$ cat config.mk
export PLATFORM = ihp-sg13g2
export DESIGN_NAME = mem_port_arbiter_flat
export DESIGN_NICKNAME = d
export VERILOG_FILES = /design/src/rtl/mem_port_arbiter_pkg.sv /design/src/rtl/mem_port_arbiter_if.sv /design/src/rtl/mem_port_arbiter_req_buffer.sv /design/src/rtl/mem_port_arbiter.sv /design/src/flat_wrapper.sv
export SDC_FILE = /design/constraint.sdc
export NUM_CORES = 1
export LEC_CHECK = 0
export ABC_AREA = 1
export BUFFER_PORTS_ARGS = -buffer_cell sg13g2_buf_2
export CORE_MARGIN = 20
export CORE_UTILIZATION = 50
export DETAILED_ROUTE_END_ITERATION = 12
export HOLD_SLACK_MARGIN = 0.12
export PLACE_DENSITY = 0.77
export SYNTH_ARGS = -nofsm -noshare
export SYNTH_HDL_FRONTEND = slang
export SYNTH_SLANG_ARGS = --single-unit
$ cat constraint.sdc
create_clock -name clk -period 1.1 [get_ports clk]
set_input_delay 0.055 -clock clk [delete_from_list [all_inputs] [get_ports clk]]
set_output_delay 0.055 -clock clk [all_outputs]
set_load 0.005 [all_outputs]
$ cat src/rtl/mem_port_arbiter_pkg.sv
`default_nettype none
// ============================================================================
// Module   : rv32imc_types (package)
// Brief    : Shared widths, arbiter state encoding and request record for the
//            unified memory port arbiter.
// Revision : 1.0 - initial release
// ============================================================================
package rv32imc_types;

    localparam int C_ADDR_W = 32;
    localparam int C_DATA_W = 32;
    localparam int C_MASK_W = C_DATA_W / 8;

    typedef enum logic [1:0] {
        IDLE   = 2'd0,
        BUSY_I = 2'd1,
        BUSY_D = 2'd2
    } arb_state_t;

    typedef struct packed {
        logic [C_ADDR_W-1:0] addr;
        logic [C_MASK_W-1:0] rmask;
        logic [C_MASK_W-1:0] wmask;
        logic [C_DATA_W-1:0] wdata;
    } mem_req_t;

    function automatic logic req_active(input mem_req_t r);
        return |{r.rmask, r.wmask};
    endfunction

endpackage
`default_nettype wire

$ cat src/rtl/mem_port_arbiter_if.sv
`default_nettype none
// ============================================================================
// Module   : mem_port_arbiter_if
// Brief    : Fetch, data and downstream mask-pulse buses of the memory port
//            arbiter; slave = arbiter view, master = requester/memory view.
// Revision : 1.0 - initial release
// ============================================================================
interface mem_port_arbiter_if #(
    parameter int ADDR_W = rv32imc_types::C_ADDR_W,
    parameter int DATA_W = rv32imc_types::C_DATA_W
);
    logic [ADDR_W-1:0]   imem_addr;
    logic [DATA_W/8-1:0] imem_rmask;
    logic [DATA_W-1:0]   imem_rdata;
    logic                imem_resp;

    logic [ADDR_W-1:0]   dmem_addr;
    logic [DATA_W/8-1:0] dmem_rmask;
    logic [DATA_W/8-1:0] dmem_wmask;
    logic [DATA_W-1:0]   dmem_wdata;
    logic [DATA_W-1:0]   dmem_rdata;
    logic                dmem_resp;

    logic [ADDR_W-1:0]   mem_addr;
    logic [DATA_W/8-1:0] mem_rmask;
    logic [DATA_W/8-1:0] mem_wmask;
    logic [DATA_W-1:0]   mem_wdata;
    logic [DATA_W-1:0]   mem_rdata;
    logic                mem_resp;

    modport slave (
        input  imem_addr, imem_rmask,
        output imem_rdata, imem_resp,
        input  dmem_addr, dmem_rmask, dmem_wmask, dmem_wdata,
        output dmem_rdata, dmem_resp,
        output mem_addr, mem_rmask, mem_wmask, mem_wdata,
        input  mem_rdata, mem_resp
    );

    modport master (
        output imem_addr, imem_rmask,
        input  imem_rdata, imem_resp,
        output dmem_addr, dmem_rmask, dmem_wmask, dmem_wdata,
        input  dmem_rdata, dmem_resp,
        input  mem_addr, mem_rmask, mem_wmask, mem_wdata,
        output mem_rdata, mem_resp
    );
endinterface
`default_nettype wire

$ cat src/rtl/mem_port_arbiter_req_buffer.sv
`default_nettype none
// ============================================================================
// Module   : arb_req_buffer
// Brief    : One-entry hold register for a request that lost arbitration.
// Revision : 1.0 - initial release
// ============================================================================
module arb_req_buffer
    import rv32imc_types::*;
(
    input  logic     clk,
    input  logic     rst,
    input  logic     load_i,
    input  logic     clear_i,
    input  mem_req_t req_i,
    output logic     valid_o,
    output mem_req_t req_o
);

    logic     valid_q;
    mem_req_t req_q;

    // Clear wins: a granted entry must never survive into the next cycle.
    always_ff @(posedge clk) begin
        if (rst) begin
            valid_q <= 1'b0;
            req_q   <= '0;
        end else if (clear_i) begin
            valid_q <= 1'b0;
        end else if (load_i) begin
            valid_q <= 1'b1;
            req_q   <= req_i;
        end
    end

    assign valid_o = valid_q;
    assign req_o   = req_q;

endmodule
`default_nettype wire

$ cat src/rtl/mem_port_arbiter.sv
`default_nettype none
// ============================================================================
// Module   : mem_port_arbiter
// Brief    : Shares one mask-pulse memory port between fetch and data ports.
//            Optional macro ARB_ROUND_ROBIN_EN: alternate winner on contention.
// Revision : 1.0 - initial release
// ============================================================================
module mem_port_arbiter
    import rv32imc_types::*;
#(
    parameter int ADDR_W = C_ADDR_W,
    parameter int DATA_W = C_DATA_W
)
(
    input  logic              clk,
    input  logic              rst,
    mem_port_arbiter_if.slave bus
);

    if (ADDR_W != C_ADDR_W || DATA_W != C_DATA_W) begin : g_width_check
        $error("mem_port_arbiter: widths must match rv32imc_types");
    end

    arb_state_t        state_q, state_d;
    mem_req_t          i_live, d_live, i_pend, d_pend, i_cand, d_cand, grant_req;
    logic              i_pend_vld, d_pend_vld, i_has, d_has;
    logic              grant_i, grant_d, i_resp, d_resp, d_wins_tie;
    logic [DATA_W-1:0] i_rdata_q, d_rdata_q;

    assign i_live = '{addr: bus.imem_addr, rmask: bus.imem_rmask, wmask: '0, wdata: '0};
    assign d_live = '{addr: bus.dmem_addr, rmask: bus.dmem_rmask,
                      wmask: bus.dmem_wmask, wdata: bus.dmem_wdata};

    // A buffered request always outranks the live inputs of the same port.
    assign i_cand = i_pend_vld ? i_pend : i_live;
    assign d_cand = d_pend_vld ? d_pend : d_live;
    assign i_has  = i_pend_vld | req_active(i_live);
    assign d_has  = d_pend_vld | req_active(d_live);

    arb_req_buffer u_ibuf (
        .clk     (clk),
        .rst     (rst),
        .load_i  (req_active(i_live) & ~grant_i),
        .clear_i (grant_i),
        .req_i   (i_live),
        .valid_o (i_pend_vld),
        .req_o   (i_pend)
    );

    arb_req_buffer u_dbuf (
        .clk     (clk),
        .rst     (rst),
        .load_i  (req_active(d_live) & ~grant_d),
        .clear_i (grant_d),
        .req_i   (d_live),
        .valid_o (d_pend_vld),
        .req_o   (d_pend)
    );

`ifdef ARB_ROUND_ROBIN_EN
    logic last_d_q;

    // Tracks only contended grants; uncontended ones do not shift fairness.
    always_ff @(posedge clk) begin
        if (rst) begin
            last_d_q <= 1'b0;
        end else if ((grant_i | grant_d) && i_has && d_has) begin
            last_d_q <= grant_d;
        end
    end

    assign d_wins_tie = ~last_d_q;
`else
    assign d_wins_tie = 1'b1;
`endif

    always_comb begin
        state_d = state_q;
        grant_i = 1'b0;
        grant_d = 1'b0;
        i_resp  = 1'b0;
        d_resp  = 1'b0;
        unique case (state_q)
            IDLE: begin
                if (!rst) begin
                    if (d_has && (!i_has || d_wins_tie)) begin
                        grant_d = 1'b1;
                        state_d = BUSY_D;
                    end else if (i_has) begin
                        grant_i = 1'b1;
                        state_d = BUSY_I;
                    end
                end
            end
            BUSY_I: begin
                if (bus.mem_resp && !rst) begin
                    i_resp  = 1'b1;
                    state_d = IDLE;
                end
            end
            BUSY_D: begin
                if (bus.mem_resp && !rst) begin
                    d_resp  = 1'b1;
                    state_d = IDLE;
                end
            end
            default: state_d = IDLE;
        endcase
    end

    assign grant_req = grant_d ? d_cand : (grant_i ? i_cand : '0);

    assign bus.mem_addr   = grant_req.addr;
    assign bus.mem_rmask  = grant_req.rmask;
    assign bus.mem_wmask  = grant_req.wmask;
    assign bus.mem_wdata  = grant_req.wdata;

    assign bus.imem_resp  = i_resp;
    assign bus.dmem_resp  = d_resp;
    assign bus.imem_rdata = i_resp ? bus.mem_rdata : i_rdata_q;
    assign bus.dmem_rdata = d_resp ? bus.mem_rdata : d_rdata_q;

    always_ff @(posedge clk) begin
        if (rst) begin
            state_q   <= IDLE;
            i_rdata_q <= '0;
            d_rdata_q <= '0;
        end else begin
            state_q <= state_d;
            if (i_resp) i_rdata_q <= bus.mem_rdata;
            if (d_resp) d_rdata_q <= bus.mem_rdata;
        end
    end

    a_imem_one_outstanding: assert property (@(posedge clk) disable iff (rst)
        req_active(i_live) |-> !(i_pend_vld || state_q == BUSY_I));
    a_dmem_one_outstanding: assert property (@(posedge clk) disable iff (rst)
        req_active(d_live) |-> !(d_pend_vld || state_q == BUSY_D));

endmodule
`default_nettype wire

$ cat src/flat_wrapper.sv
// flat-port wrapper written by rule: the top's interface ports become plain ports
module mem_port_arbiter_flat import rv32imc_types::*;
#(
    parameter int ADDR_W = C_ADDR_W,
    parameter int DATA_W = C_DATA_W
)
  (clk, rst, bus_imem_addr, bus_imem_rmask, bus_imem_rdata, bus_imem_resp, bus_dmem_addr, bus_dmem_rmask, bus_dmem_wmask, bus_dmem_wdata, bus_dmem_rdata, bus_dmem_resp, bus_mem_addr, bus_mem_rmask, bus_mem_wmask, bus_mem_wdata, bus_mem_rdata, bus_mem_resp);
  mem_port_arbiter_if #(.ADDR_W(ADDR_W), .DATA_W(DATA_W)) bus_i ();
  input  logic clk;
  input  logic rst;
  input wire logic [$bits(bus_i.imem_addr)-1:0] bus_imem_addr;
  input wire logic [$bits(bus_i.imem_rmask)-1:0] bus_imem_rmask;
  output wire logic [$bits(bus_i.imem_rdata)-1:0] bus_imem_rdata;
  output wire logic [$bits(bus_i.imem_resp)-1:0] bus_imem_resp;
  input wire logic [$bits(bus_i.dmem_addr)-1:0] bus_dmem_addr;
  input wire logic [$bits(bus_i.dmem_rmask)-1:0] bus_dmem_rmask;
  input wire logic [$bits(bus_i.dmem_wmask)-1:0] bus_dmem_wmask;
  input wire logic [$bits(bus_i.dmem_wdata)-1:0] bus_dmem_wdata;
  output wire logic [$bits(bus_i.dmem_rdata)-1:0] bus_dmem_rdata;
  output wire logic [$bits(bus_i.dmem_resp)-1:0] bus_dmem_resp;
  output wire logic [$bits(bus_i.mem_addr)-1:0] bus_mem_addr;
  output wire logic [$bits(bus_i.mem_rmask)-1:0] bus_mem_rmask;
  output wire logic [$bits(bus_i.mem_wmask)-1:0] bus_mem_wmask;
  output wire logic [$bits(bus_i.mem_wdata)-1:0] bus_mem_wdata;
  input wire logic [$bits(bus_i.mem_rdata)-1:0] bus_mem_rdata;
  input wire logic [$bits(bus_i.mem_resp)-1:0] bus_mem_resp;
  assign bus_i.imem_addr = bus_imem_addr;
  assign bus_i.imem_rmask = bus_imem_rmask;
  assign bus_imem_rdata = bus_i.imem_rdata;
  assign bus_imem_resp = bus_i.imem_resp;
  assign bus_i.dmem_addr = bus_dmem_addr;
  assign bus_i.dmem_rmask = bus_dmem_rmask;
  assign bus_i.dmem_wmask = bus_dmem_wmask;
  assign bus_i.dmem_wdata = bus_dmem_wdata;
  assign bus_dmem_rdata = bus_i.dmem_rdata;
  assign bus_dmem_resp = bus_i.dmem_resp;
  assign bus_mem_addr = bus_i.mem_addr;
  assign bus_mem_rmask = bus_i.mem_rmask;
  assign bus_mem_wmask = bus_i.mem_wmask;
  assign bus_mem_wdata = bus_i.mem_wdata;
  assign bus_i.mem_rdata = bus_mem_rdata;
  assign bus_i.mem_resp = bus_mem_resp;
  mem_port_arbiter #(.ADDR_W(ADDR_W), .DATA_W(DATA_W)) u_core (.clk(clk), .rst(rst), .bus(bus_i));
endmodule
## After elaboration in Yosys (flattened, before gate mapping)

Index checks and enable logic that the tools add are counted.

- Flip-flop bits (word level): 176
- Input port bits: 143
- Output and inout port bits: 138
- Logic and storage cells: 52

- Mux-type cells: 20
- Bitwise logic cells: 6
- Equal/unequal tests: 4
- Reduce and logical (&&, ||, !) cells: 11

Operator list:

| cell | count |
|---|---|
| $mux W72 | 4 |
| $mux W32 | 2 |
| $mux W1 | 10 |
| $reduce_or A8 Y1 | 1 |
| $mux W2 | 3 |
| $reduce_and A2 Y1 | 3 |
| $reduce_or A2 Y1 | 3 |
| $pmux W2 S2 | 1 |
| $reduce_or A4 Y1 | 1 |
| $ne A3 B1 Y1 const B | 1 |
| $and A1 B1 Y1 | 2 |
| $eq A2 B1 Y1 const B | 1 |
| $eq A2 B2 Y1 const B | 1 |
| $logic_not A2 Y1 | 1 |
| $ne A2 B1 Y1 const B | 1 |
| $not A1 Y1 | 2 |
| $or A1 B1 Y1 | 2 |
| $logic_and A1 B1 Y1 | 1 |
| $logic_not A1 Y1 | 1 |

## Depth between registers and ports, before layout

Gate-level depths: netlist of run 1.

- Depth in word-level cells: 9
- Mapped depth: 12
- Mapped depth without buffers: 9

## By module

A second synthesis of run 1 with hierarchy kept.

- Cell total of the unflattened synthesis: 1787
- Area total of the unflattened synthesis: 27713.1 µm²

By module, submodules not included:

| module | cells each | area an instance (µm²) | times used | seq. area each (µm²) |
|---|---|---|---|---|
| arb_req_buffer | 464 | 8130.3 | 2 | 3576.2 |
| mem_port_arbiter | 859 | 11452.5 | 1 | 3233.3 |

## Worst setup path before layout of run 1

OpenSTA, ideal clock, no wires.

- Path kind: register -> register
- Start: reg u_core.u_ibuf.valid_q (netlist: u_core.u_ibuf.valid_o)
- End: reg u_core.u_ibuf.req_q (netlist bit u_core.u_ibuf.req_o[51])
- Setup slack: 47 ps
- Required time: 979 ps
- Data arrival time: 932 ps
- Stages on the path, launching flop included: 13
- Path buffers: 5
- Clock period less this slack: 1053 ps
- Setup time: 121 ps
- Path through: dfrbpq_1 -> buf_8 -> inv_1 -> nor2b_2 -> nor2b_1 -> nand3_1 -> buf_2 -> nand2_2 -> buf_8 -> buf_16 -> buf_16 -> nor2_2 -> nor2_1

- Longest elaborated chain between the ends: 8

Ends and longest elaborated chain:

| element | RTL line | text |
|---|---|---|
| start: declaration | mem_port_arbiter_req_buffer.sv:19 | `logic valid_q;` |
| start signal: assignment | mem_port_arbiter_req_buffer.sv:25 | `valid_q <= 1'b0;` |
| start signal: assignment | mem_port_arbiter_req_buffer.sv:28 | `valid_q <= 1'b0;` |
| start signal: assignment | mem_port_arbiter_req_buffer.sv:30 | `valid_q <= 1'b1;` |
| $or A1 B1 Y1 (*) | mem_port_arbiter.sv:37 | `assign i_has = i_pend_vld \| req_active(i_live);` |
| $mux W1 (*) | mem_port_arbiter.sv:89 | `end else if (i_has) begin` |
| $mux W1 (*) | mem_port_arbiter.sv:86 | `if (d_has && (!i_has \|\| d_wins_tie)) begin` |
| $mux W1 (*) | mem_port_arbiter.sv:85 | `if (!rst) begin` |
| $mux W1 (*) | mem_port_arbiter.sv:83 | `unique case (state_q)` |
| $not A1 Y1 (*) | mem_port_arbiter.sv:43 | `.load_i (req_active(i_live) & ~grant_i),` |
| $and A1 B1 Y1 | mem_port_arbiter.sv:43 |  |
| $reduce_and A2 Y1 (no line) (*) | - |  |
| end signal: assignment | mem_port_arbiter_req_buffer.sv:31 | `req_q <= req_i;` |
| end: declaration | mem_port_arbiter_req_buffer.sv:20 | `mem_req_t req_q;` |

Mark *: on every way between the ends. The rest lies on a longest branch, timed or not.
A chain may end at the register's enable or synchronous reset.

## Worst setup path in the final report of run 1

- Start: reg u_core.u_ibuf.valid_q (netlist: u_core.u_ibuf.valid_o)
- End: out bus_mem_addr[3]

- Longest elaborated chain between the ends: 7
- Elaborated cells between the ends (all ways): 8
- Classes of those cells: mux: 7; bitwise: 1

Ends and longest elaborated chain:

| element | RTL line | text |
|---|---|---|
| $or A1 B1 Y1 | mem_port_arbiter.sv:37 |  |
| $mux W1 | mem_port_arbiter.sv:89 |  |
| $mux W1 | mem_port_arbiter.sv:86 |  |
| $mux W1 | mem_port_arbiter.sv:85 |  |
| $mux W1 | mem_port_arbiter.sv:83 |  |
| $mux W72 (*) (2 in a row) | mem_port_arbiter.sv:111 | `assign grant_req = grant_d ? d_cand : (grant_i ? i_cand : '0);` |
| end: declaration | flat_wrapper.sv:21 | `output wire logic [$bits(bus_i.mem_addr)-1:0] bus_mem_addr;` |

Marked as above.

==> results.json, run 1 <==
{
  "drive_gt1_share_pct": 41.40,
  "fillCellCount": 709,
  "cpMaxStageDelayCell": "dfrbpq_1",
  "ant_nets": 0,
  "synth-xor-area-share_pct": 0,
  "relSlewSlack_pct": 88.23,
  "endpoint_kind": "output port",
  "h-tree-depth": 5,
  "fin_util_pct": 91.49,
  "clk_latency_ps": 380,
  "worst_ep_arrival_time_ps": 1500,
  "p_per_area_mw_per_mm2": 615.9,
  "ys_types": 26,
  "finClkSkew_ps": 11.62,
  "ir_drop_v": 0.01473,
  "synth_cells": 1428,
  "rr_worst_depth": 16,
  "syn2layout_area_growth_pct": 78.29,
  "yosys-top-cells-area": "dfrbpq_1, nand2_1, nor2_1",
  "grt_max_degree": 17,
  "yosysMostFrequentCell": "nand2_1",
  "multi_input_area_mm2": 0.009391,
  "ys_seq_area_share_pct": 46.07,
  "gr-usage-all-layers_pct": 14.91,
  "root_buffer": "buf_8",
  "clock_path_buffers": 3,
  "crit_chain": "inv_2 > nor2b_2 > nor2b_2 > nand3_1 > buf_4 > buf_16 > buf_16 > o21ai_1 > buf_2",
  "ff2ff_setup_slack_ps": -420,
  "synth_compound_area_share_pct": 10.40,
  "synthSimpleGateAreaFrac_pct": 31.75,
  "ys_warn_count": 1,
  "period_needed_ps": 1556,
  "run_status": "complete, but fails checks",
  "drt_first_pass_iters": 5,
  "wl_per_cell_um": 35.24,
  "dieArea_mm2": 0.05450,
  "cts_buffers": 49,
  "startpoint_type": "flip-flop",
  "synth_common_cells": "nand2_1, nor2_1, dfrbpq_1",
  "cap_violations": 0,
  "leakagePower_nw": 668.3,
  "finish.instance_area_mm2": 0.03337,
  "worst_pin_slew_ps": 295.1,
  "drc_errors": 0,
  "worstSetupStartpoint": "u_core.u_ibuf.valid_o",
  "crit_fanout": 8,
  "port_buffers": 280,
  "crit_path_end": "bus_mem_addr[3]",
  "dieWidth_um": 233.5,
  "fp.dieH_um": 233.5,
  "nets": 2448,
  "antenna_found_initial": 0,
  "reg2reg_to": "u_core.i_rdata_q[11]",
  "place.gp.congestion": 0.5863,
  "synth_comb_area_leader": "simple AND/OR/NAND/NOR gates",
  "first_global_vias": 12442,
  "violations": "fanout limit, setup timing",
  "vias_per_cell": 6.258,
  "rows": 50,
  "slowest_delay_ps": 200,
  "setup_viol_count_final": 304,
  "drt_iter0_drc": 1844,
  "seq_area_mm2": 0.008627,
  "finalCritPeriodShare_pct": 141.5,
  "drv_fanout": 1,
  "grt_pass1_wl_mm": 93.25,
  "routed_wl_mm": 81.72,
  "crit_type": "flip-flop to output port",
  "initial_core_util_pct": 51.31,
  "worst_slack_ps": -456.1,
  "finalHoldViolCount": 0,
  "ys_ff_latch": 176,
  "netlist.area_leader.share_pct": 46.07,
  "placed_cell_area_mm2": 0.02353,
  "crit_required_ps": 1040,
  "ios": 281,
  "n_tap_cell": 0,
  "cts_tree": "done",
  "gr-total-overflow": 0,
  "clkTransAtPathRegs_ps": 30,
  "coreArea_mm2": 0.03647,
  "max_freq_mhz": 642.6,
  "ys.flop_type": "dfrbpq_1",
  "antennaDiodeCount": 0,
  "hp-class": "primary input to flip-flop",
  "syn-cell-area_mm2": 0.01871,
  "drv_slew": 0,
  "post-synth-top-area-cell": "dfrbpq_1",
  "avgSynthCellArea_um2": 13.10,
  "rsz0062_at_grt": "true",
  "synth_mux_area_share_pct": 0,
  "r2r-start": "u_core.state_q[0]",
  "cts_num_sinks": 176,
  "vias": 14513,
  "hpwl_mm": 36.42
}
[where the power goes]
group          internal [mW]  switching (mW)
combinational           2.23            2.14
sequential              9.15           0.190
clock                   4.37            2.47
[worst min path at each step]
stage                                  from                 endpoint  slack [ps]  cells past startpoint
after floorplan           bus_imem_addr[11]  u_core.u_ibuf.req_o[51]         160                      2
after global placement    bus_imem_addr[26]  u_core.u_ibuf.req_o[66]         240                      3
after detailed placement  bus_imem_addr[22]  u_core.u_ibuf.req_o[62]         240                      3
after CTS                               rst  u_core.u_dbuf.req_o[35]         180                      7
after global routing      bus_dmem_rmask[2]    u_core.u_dbuf.valid_o         220                      7
final                     bus_dmem_rmask[0]    u_core.u_dbuf.valid_o         230                      7
[cell type report]
class                           count  area share (%)
Multi-Input combinational cell    977           28.15
Inverter                          173           3.230
Clock buffer                       49           4.508
Clock inverter                     16          0.2610
Sequential cell                   176           25.86
Tie cell                          176           3.828
Timing Repair Buffer              752           34.17
[stage by stage]
stage | setup slack (ps) | setup TNS (ps) | hold WS, ps | instances | power, mW
after floorplan | 47.16 | 0 | 160.7 | 1603 | 10.61
after global placement | -16.99 | -152.9 | 239.1 | 1981 | 11.53
after detailed placement | -201.7 | -6057 | 241.9 | 1984 | 11.60
after CTS | -318.6 | -40480 | 178.0 | 2257 | 19.11
after global routing | -544.9 | -89680 | 218.9 | 2319 | 20.99
final | -456.1 | -70840 | 227.5 | 2319 | 20.55
[per-layer routing]
metal / vias to the layer above / GRT usage, % / routed length, µm
Metal1: 6122 / - / -
Metal4: 34 / 2.195 / 15390
Metal3: 1526 / 19.08 / 28450
Metal5: - / 0 / 132
Metal2: 6831 / 41.13 / 37750
[timing repair]
action | CTS | global route
gates resized for setup | 352 | 382
pin swaps | 52 | 136
hold endpoints to repair | 173 | 1
hold buffers | 145 | 1
cloned | 0 | 0
endpoints found under the setup margin | 231 | 283
setup buffers | 67 | 81
[sequential cells by signal, summed over array words and instances, names as in the netlist]
signal                 cells
u_core.d_rdata_q          32
u_core.i_rdata_q          32
u_core.state_q             2
u_core.u_dbuf.req_o       72
u_core.u_dbuf.valid_o      1
u_core.u_ibuf.req_o       36
u_core.u_ibuf.valid_o      1
[cells in the final DEF (no fill, tap or decap), drive strengths merged]
| master | count |
|---|---|
| nand3b | 36 |
| nor2b | 3 |
| nand3 | 38 |
| and2 | 1 |
| nor2 | 346 |
| buf | 657 |
| nor3 | 2 |
| nand2 | 331 |
| o21ai | 109 |
| nand2b | 5 |
| nand4 | 1 |
| tiehi | 176 |
| a221oi | 1 |
| inv | 189 |
| a21oi | 104 |
| dfrbpq | 176 |
| dlygate4sd3 | 144 |
[critical path, delay by kind of cell (launching register included)]
family | cells | cell delay (ps)
AND/OR/NAND/NOR | 3 | 310
buffers and inverters | 5 | 480
flip-flops | 1 | 200
AO/OA/AOI/OAI | 1 | 140
[cell families after synthesis]
| logic type | after synthesis |
|---|---|
| other | 1 |
| AND/OR/NAND/NOR | 763 |
| flip-flops | 176 |
| buffers and inverters | 274 |
| AO/OA/AOI/OAI | 214 |
(Power assumes the default switching activity.)
==> run 2, diff against run 1 <==
--- a/config.mk
+++ b/config.mk
@@ -7,11 +7,13 @@
 export LEC_CHECK = 0
 export ABC_AREA = 1
 export BUFFER_PORTS_ARGS = -buffer_cell sg13g2_buf_2
+export CELL_PAD_IN_SITES_DETAIL_PLACEMENT = 1
+export CELL_PAD_IN_SITES_GLOBAL_PLACEMENT = 1
 export CORE_MARGIN = 20
-export CORE_UTILIZATION = 50
+export CORE_UTILIZATION = 37
 export DETAILED_ROUTE_END_ITERATION = 12
 export HOLD_SLACK_MARGIN = 0.12
-export PLACE_DENSITY = 0.77
+export PLACE_DENSITY = 0.76
 export SYNTH_ARGS = -nofsm -noshare
 export SYNTH_HDL_FRONTEND = slang
 export SYNTH_SLANG_ARGS = --single-unit
==> results.json, run 2 (synthesis results as in run 1) <==
{
  "run_status": "complete, but fails checks",
  "violations": "fanout limit, setup timing",
  "coreArea_mm2": 0.04925,
  "crit_required_ps": 1040,
  "vias_per_cell": 5.508,
  "crit_path_end": "bus_mem_addr[24]",
  "routed-wl-metal4_mm": 4.108,
  "wl_per_cell_um": 32.23,
  "ant_nets": 0,
  "fin_cells": 2332,
  "top_layer_used": "Metal5",
  "ios": 281,
  "initial_core_util_pct": 38.00,
  "ir_drop_v": 0.01008,
  "rsz0062_at_grt": "true",
  "drv_fanout": 1,
  "gr-total-overflow": 0,
  "vias": 12844,
  "slowest_delay_ps": 190,
  "crit_fanout": 6,
  "startpoint_type": "flip-flop",
  "fp.dieH_um": 264.9,
  "root_buffer": "buf_8",
  "drt_first_pass_iters": 4,
  "p_per_area_mw_per_mm2": 619.1,
  "cp_common_cell": "buf_8",
  "finalCritPeriodShare_pct": 141.5,
  "total_power_mw": 20.27,
  "hp-class": "primary input to flip-flop",
  "wl_metal2_mm": 44.00,
  "grt_pass1_wl_mm": 98.52,
  "dieWidth_um": 264.9,
  "endpoint_kind": "output port",
  "h-tree-depth": 5,
  "dp_cells": 1990,
  "reg2reg_to": "u_core.u_dbuf.req_o[57]",
  "n_tap_cell": 0,
  "fin_tns_setup_ps": -70240,
  "clkTransAtPathRegs_ps": 30,
  "syn2layout_area_growth_pct": 74.92,
  "period_needed_ps": 1556,
  "place.gp.congestion": 0.5773,
  "worst_pin_slew_ps": 252.3,
  "drt_iter0_drc": 851,
  "finalHoldViolCount": 0,
  "grt_max_degree": 17,
  "ff2ff_setup_slack_ps": -410,
  "critical_path_buf_inv_count": 6,
  "rows": 58,
  "largest_reg_flops": 72,
  "setup_viol_count_final": 283,
  "hpwl_mm": 42.33,
  "r2r-start": "u_core.state_q[0]",
  "worst_ep_arrival_time_ps": 1500,
  "cap_violations": 0,
  "crit_type": "flip-flop to output port",
  "crit_chain": "buf_1 > nor2_2 > buf_1 > nand3_1 > buf_8 > buf_8 > buf_8 > o21ai_1 > buf_2",
  "cp.depth": 9,
  "clk_latency_ps": 380,
  "cts_tree": "done",
  "relSlewSlack_pct": 89.94,
  "nets": 2461,
  "worst_slack_ps": -456.0,
  "cpMaxStageDelayCell": "dfrbpq_2",
  "drv_slew": 0,
  "drc_errors": 0,
  "worstSetupStartpoint": "u_core.state_q[0]",
  "rr_worst_depth": 15,
  "antenna_found_initial": 0,
  "finClkSkew_ps": 9.594,
  "antennaDiodeCount": 0,
  "gr-usage-all-layers_pct": 12.27,
  "dieArea_mm2": 0.07017,
  "max_freq_mhz": 642.7,
  "layout_commonest_cell": "buf_2",
  "leakagePower_nw": 1082,
  "cts_num_sinks": 176,
  "drive_gt1_share_pct": 38.34,
  "first_global_vias": 12896,
  "cts_buffers": 49,
  "crit_family": "buffers and inverters",
  "clock_path_buffers": 3,
  "port_buffers": 280,
  "routed_wl_mm": 75.15,
  "final_cell_mix": "buf_2, nand2_1, nor2_1, tiehi, dfrbpq_1",
  "wl_metal3_mm": 27.02
}
run 2: cell types whose count changed in the layout (fill, tap and decap cells not counted), sizes merged:
| cell | previous run | this run |
|---|---|---|
| buf | 657 | 670 |
run 2: report_power, final:
part / internal (mW) / total [mW] / switching, mW
Sequential: 9.15 / 9.32 / 0.165
Combinational: 2.16 / 4.12 / 1.96
Clock: 4.37 / 6.83 / 2.46
Total: 15.7 / 20.3 / 4.58
run 2: worst register-to-register path: stages, from the launching register on:
cell	delay [ps]
dfrbpq_2	190
buf_1	70
nor2_2	90
nand3_1	130
buf_2	130
buf_16	90
buf_4	80
buf_8	70
buf_8	70
buf_8	70
buf_8	70
buf_16	80
buf_16	80
nand3_1	40
nand2_1	70
nor2_1	60
run 2: per-layer routing:
metal,GRT usage [%],vias to the layer above
Metal5,0,-
Metal4,0.4642,2
Metal3,16.55,462
Metal2,33.98,6236
Metal1,-,6144
run 2: worst min-delay path by stage:
stage,start,endpoint,cells after the start
5_1_grt,rst,u_core.u_dbuf.req_o[68],5
4_1_cts,bus_dmem_rmask[2],u_core.state_q[0],7
3_3_place_gp,bus_imem_addr[22],u_core.u_ibuf.req_o[62],3
6_report,rst,u_core.u_dbuf.req_o[68],5
2_1_floorplan,bus_imem_addr[11],u_core.u_ibuf.req_o[51],2
3_5_place_dp,bus_imem_addr[22],u_core.u_ibuf.req_o[62],3
run 2: final cells by class:
type | count | area (µm²)
Clock buffer | 49 | 1504
Clock inverter | 16 | 87.09
Fill cell | 3272 | 16520
Inverter | 173 | 1065
Multi-Input combinational cell | 977 | 9108
Sequential cell | 176 | 8627
Tie cell | 176 | 1277
Timing Repair Buffer | 765 | 11060
run 2: metrics by stage:
| step | setup slack [ps] | hold slack, ps | utilization [%] | instance area (µm²) |
|---|---|---|---|---|
| 5_1_grt | -542.2 | 137.3 | 66.46 | 32730 |
| 3_5_place_dp | -517.7 | 246.0 | 47.79 | 23540 |
| 4_1_cts | -396.5 | 120.3 | 62.10 | 30590 |
| 2_1_floorplan | 47.16 | 160.7 | - | 19980 |
| 6_report | -456.0 | 136.1 | 66.46 | 32730 |
| 3_3_place_gp | -57.16 | 239.4 | 47.76 | 23520 |
run 2: what timing repair did:
item | 4_1_cts | 5_1_grt
endpoints found under the setup margin | 252 | 298
setup buffers | 98 | 87
hold buffers | 144 | 0
gates resized for setup | 361 | 287
pin swaps | 63 | 64
hold endpoints to repair | 173 | 0
==> run 3, diff against run 2 <==
--- a/config.mk
+++ b/config.mk
@@ -6,12 +6,12 @@
 export NUM_CORES = 1
 export LEC_CHECK = 0
 export ABC_AREA = 1
-export BUFFER_PORTS_ARGS = -buffer_cell sg13g2_buf_2
 export CELL_PAD_IN_SITES_DETAIL_PLACEMENT = 1
 export CELL_PAD_IN_SITES_GLOBAL_PLACEMENT = 1
 export CORE_MARGIN = 20
-export CORE_UTILIZATION = 37
+export CORE_UTILIZATION = 43
 export DETAILED_ROUTE_END_ITERATION = 12
+export DONT_BUFFER_PORTS = 1
 export HOLD_SLACK_MARGIN = 0.12
 export PLACE_DENSITY = 0.76
 export SYNTH_ARGS = -nofsm -noshare
==> results.json, run 3 (synthesis results as in run 1) <==
{
  "run_status": "complete, but fails checks",
  "violations": "hold timing, fanout limit, setup timing",
  "cap_violations": 0,
  "grt_pass1_wl_mm": 85.06,
  "hold_path_depth": 5,
  "drive_gt1_share_pct": 29.78,
  "p_per_area_mw_per_mm2": 668.9,
  "fin_tns_setup_ps": -36420,
  "finish.instance_area_mm2": 0.02948,
  "ios": 281,
  "antenna_found_initial": 0,
  "ir_drop_v": 0.01313,
  "crit_family": "buffers and inverters",
  "gr-total-overflow": 0,
  "drv_fanout": 2,
  "h-tree-depth": 5,
  "ant_nets": 0,
  "hp-class": "primary input to flip-flop",
  "p_seq_share_pct": 47.2,
  "cts_buffers": 49,
  "worst_pin_slew_ps": 277.6,
  "clk_latency_ps": 380,
  "drt_first_pass_iters": 5,
  "n_tap_cell": 0,
  "startpoint_type": "flip-flop",
  "nets": 2127,
  "drt_iter0_drc": 883,
  "cts_num_sinks": 176,
  "crit_chain": "nor2_2 > buf_2 > nand3_1 > buf_8 > buf_16 > buf_16 > o21ai_1",
  "coreArea_mm2": 0.04252,
  "relSlewSlack_pct": 88.93,
  "dp_cells": 1670,
  "slowest_delay_ps": 190,
  "clkPwrFrac_pct": 34.7,
  "cpMaxStageDelayCell": "dfrbpq_2",
  "p_int_mw": 15.31,
  "layout_commonest_cell": "nand2_1",
  "fp.dieH_um": 248.6,
  "power_frac_comb_pct": 18.1,
  "period_needed_ps": 1432,
  "cp.depth": 7,
  "port_buffers": 0,
  "drv_slew": 0,
  "ff2ff_setup_slack_ps": -210,
  "root_buffer": "buf_8",
  "p_switching_mw": 4.407,
  "p_sw_share_pct": 22.34,
  "cts_tree": "done",
  "crit_type": "flip-flop to output port",
  "whs_ps": -3.356,
  "rsz0062_at_grt": "true",
  "vias_per_cell": 5.841,
  "first_global_vias": 11269,
  "crit_required_ps": 1040,
  "wl_metal3_mm": 25.80,
  "critical_path_buf_inv_count": 4,
  "finClkSkew_ps": 9.851,
  "total_power_mw": 19.72,
  "fin_cells": 1998,
  "hpwl_mm": 36.78,
  "largest_reg_flops": 72,
  "grt_max_degree": 72,
  "fin_util_pct": 69.33,
  "gr-usage-all-layers_pct": 11.98,
  "setup_viol_count_final": 242,
  "worst_slack_ps": -331.9,
  "leakagePower_nw": 864.5,
  "antennaDiodeCount": 0,
  "endpoint_kind": "output port",
  "multi_input_area_mm2": 0.009021,
  "worst_ep_arrival_time_ps": 1380,
  "place.gp.congestion": 0.5933,
  "vias": 11670,
  "rr_worst_depth": 14,
  "routed-wl-metal4_mm": 3.912,
  "crit_fanout": 8,
  "cp_common_cell": "buf_16",
  "wl_metal2_mm": 38.25,
  "final_cell_mix": "nand2_1, nor2_1, tiehi, dfrbpq_1, nor2_2",
  "place_ws_ps": -79.65,
  "clkTransAtPathRegs_ps": 40,
  "initial_core_util_pct": 44.01,
  "dieArea_mm2": 0.06181,
  "drc_errors": 0,
  "seq_area_mm2": 0.008629,
  "routed_wl_mm": 68.01,
  "rows": 54,
  "fillCellCount": 2735,
  "syn2layout_area_growth_pct": 57.54,
  "placed_cell_area_mm2": 0.02046,
  "wl_per_cell_um": 34.04,
  "finalCritPeriodShare_pct": 130.2,
  "dieWidth_um": 248.6,
  "clock_path_buffers": 3,
  "max_freq_mhz": 698.4,
  "finalHoldViolCount": 1
}
-- run 3: final timing paths --
kind	start	end
hold reg to reg	u_core.u_ibuf.req_o[37]	u_core.u_ibuf.req_o[37]
hold / removal	bus_mem_rdata[28]	u_core.i_rdata_q[28]
setup reg to reg	u_core.state_q[1]	u_core.i_rdata_q[27]
setup / recovery	u_core.state_q[1]	bus_mem_addr[16]
-- run 3: worst reg2reg max path: stages, from the launching register on --
cell and delay [ps]:
dfrbpq_2 190, buf_8 80, buf_2 80, nor2_2 70, nand2_2 60, buf_8 100
buf_16 90, buf_16 80, nor2_2 50, a21oi_2 50, buf_2 90, buf_1 60
buf_1 60, buf_1 70, nor2_2 60
-- run 3: final cells by class --
cell class,instances,share of cell area [%]
clock buffers,49,5.102
repair buffers,431,26.68
multi-input cells,977,30.60
inverters,173,3.717
clock inverters,16,0.2954
tie cells,176,4.333
flip-flops and latches,176,29.27
-- run 3: layer usage --
metal   part of all wire (%)  vias to the layer above  track usage (%)
Metal5                 0.076                        -                0
Metal4                   5.8                        7           0.6742
Metal3                    38                      428            16.90
Metal2                    56                     5762            32.15
Metal1                     -                     5473                -
-- run 3: repair_timing --
| action | 4_1_cts | 5_1_grt |
|---|---|---|
| endpoints found under the setup margin | 234 | 291 |
| cloned | 0 | 0 |
| hold buffers | 112 | 36 |
| gates resized for setup | 440 | 219 |
| pin swaps | 61 | 76 |
| setup buffers | 74 | 73 |
| hold endpoints to repair | 176 | 71 |
-- run 3: power groups by stage --
stage / Combinational (mW) / Clock (mW) / Sequential, mW
final: 3.58 / 6.84 / 9.31
after detailed placement: 1.78 / 0 / 9.35
after floorplan: 1.31 / 0 / 9.30
after CTS: 2.64 / 6.71 / 9.28
after global placement: 1.72 / 0 / 9.33
after global routing: 3.82 / 7.16 / 9.33
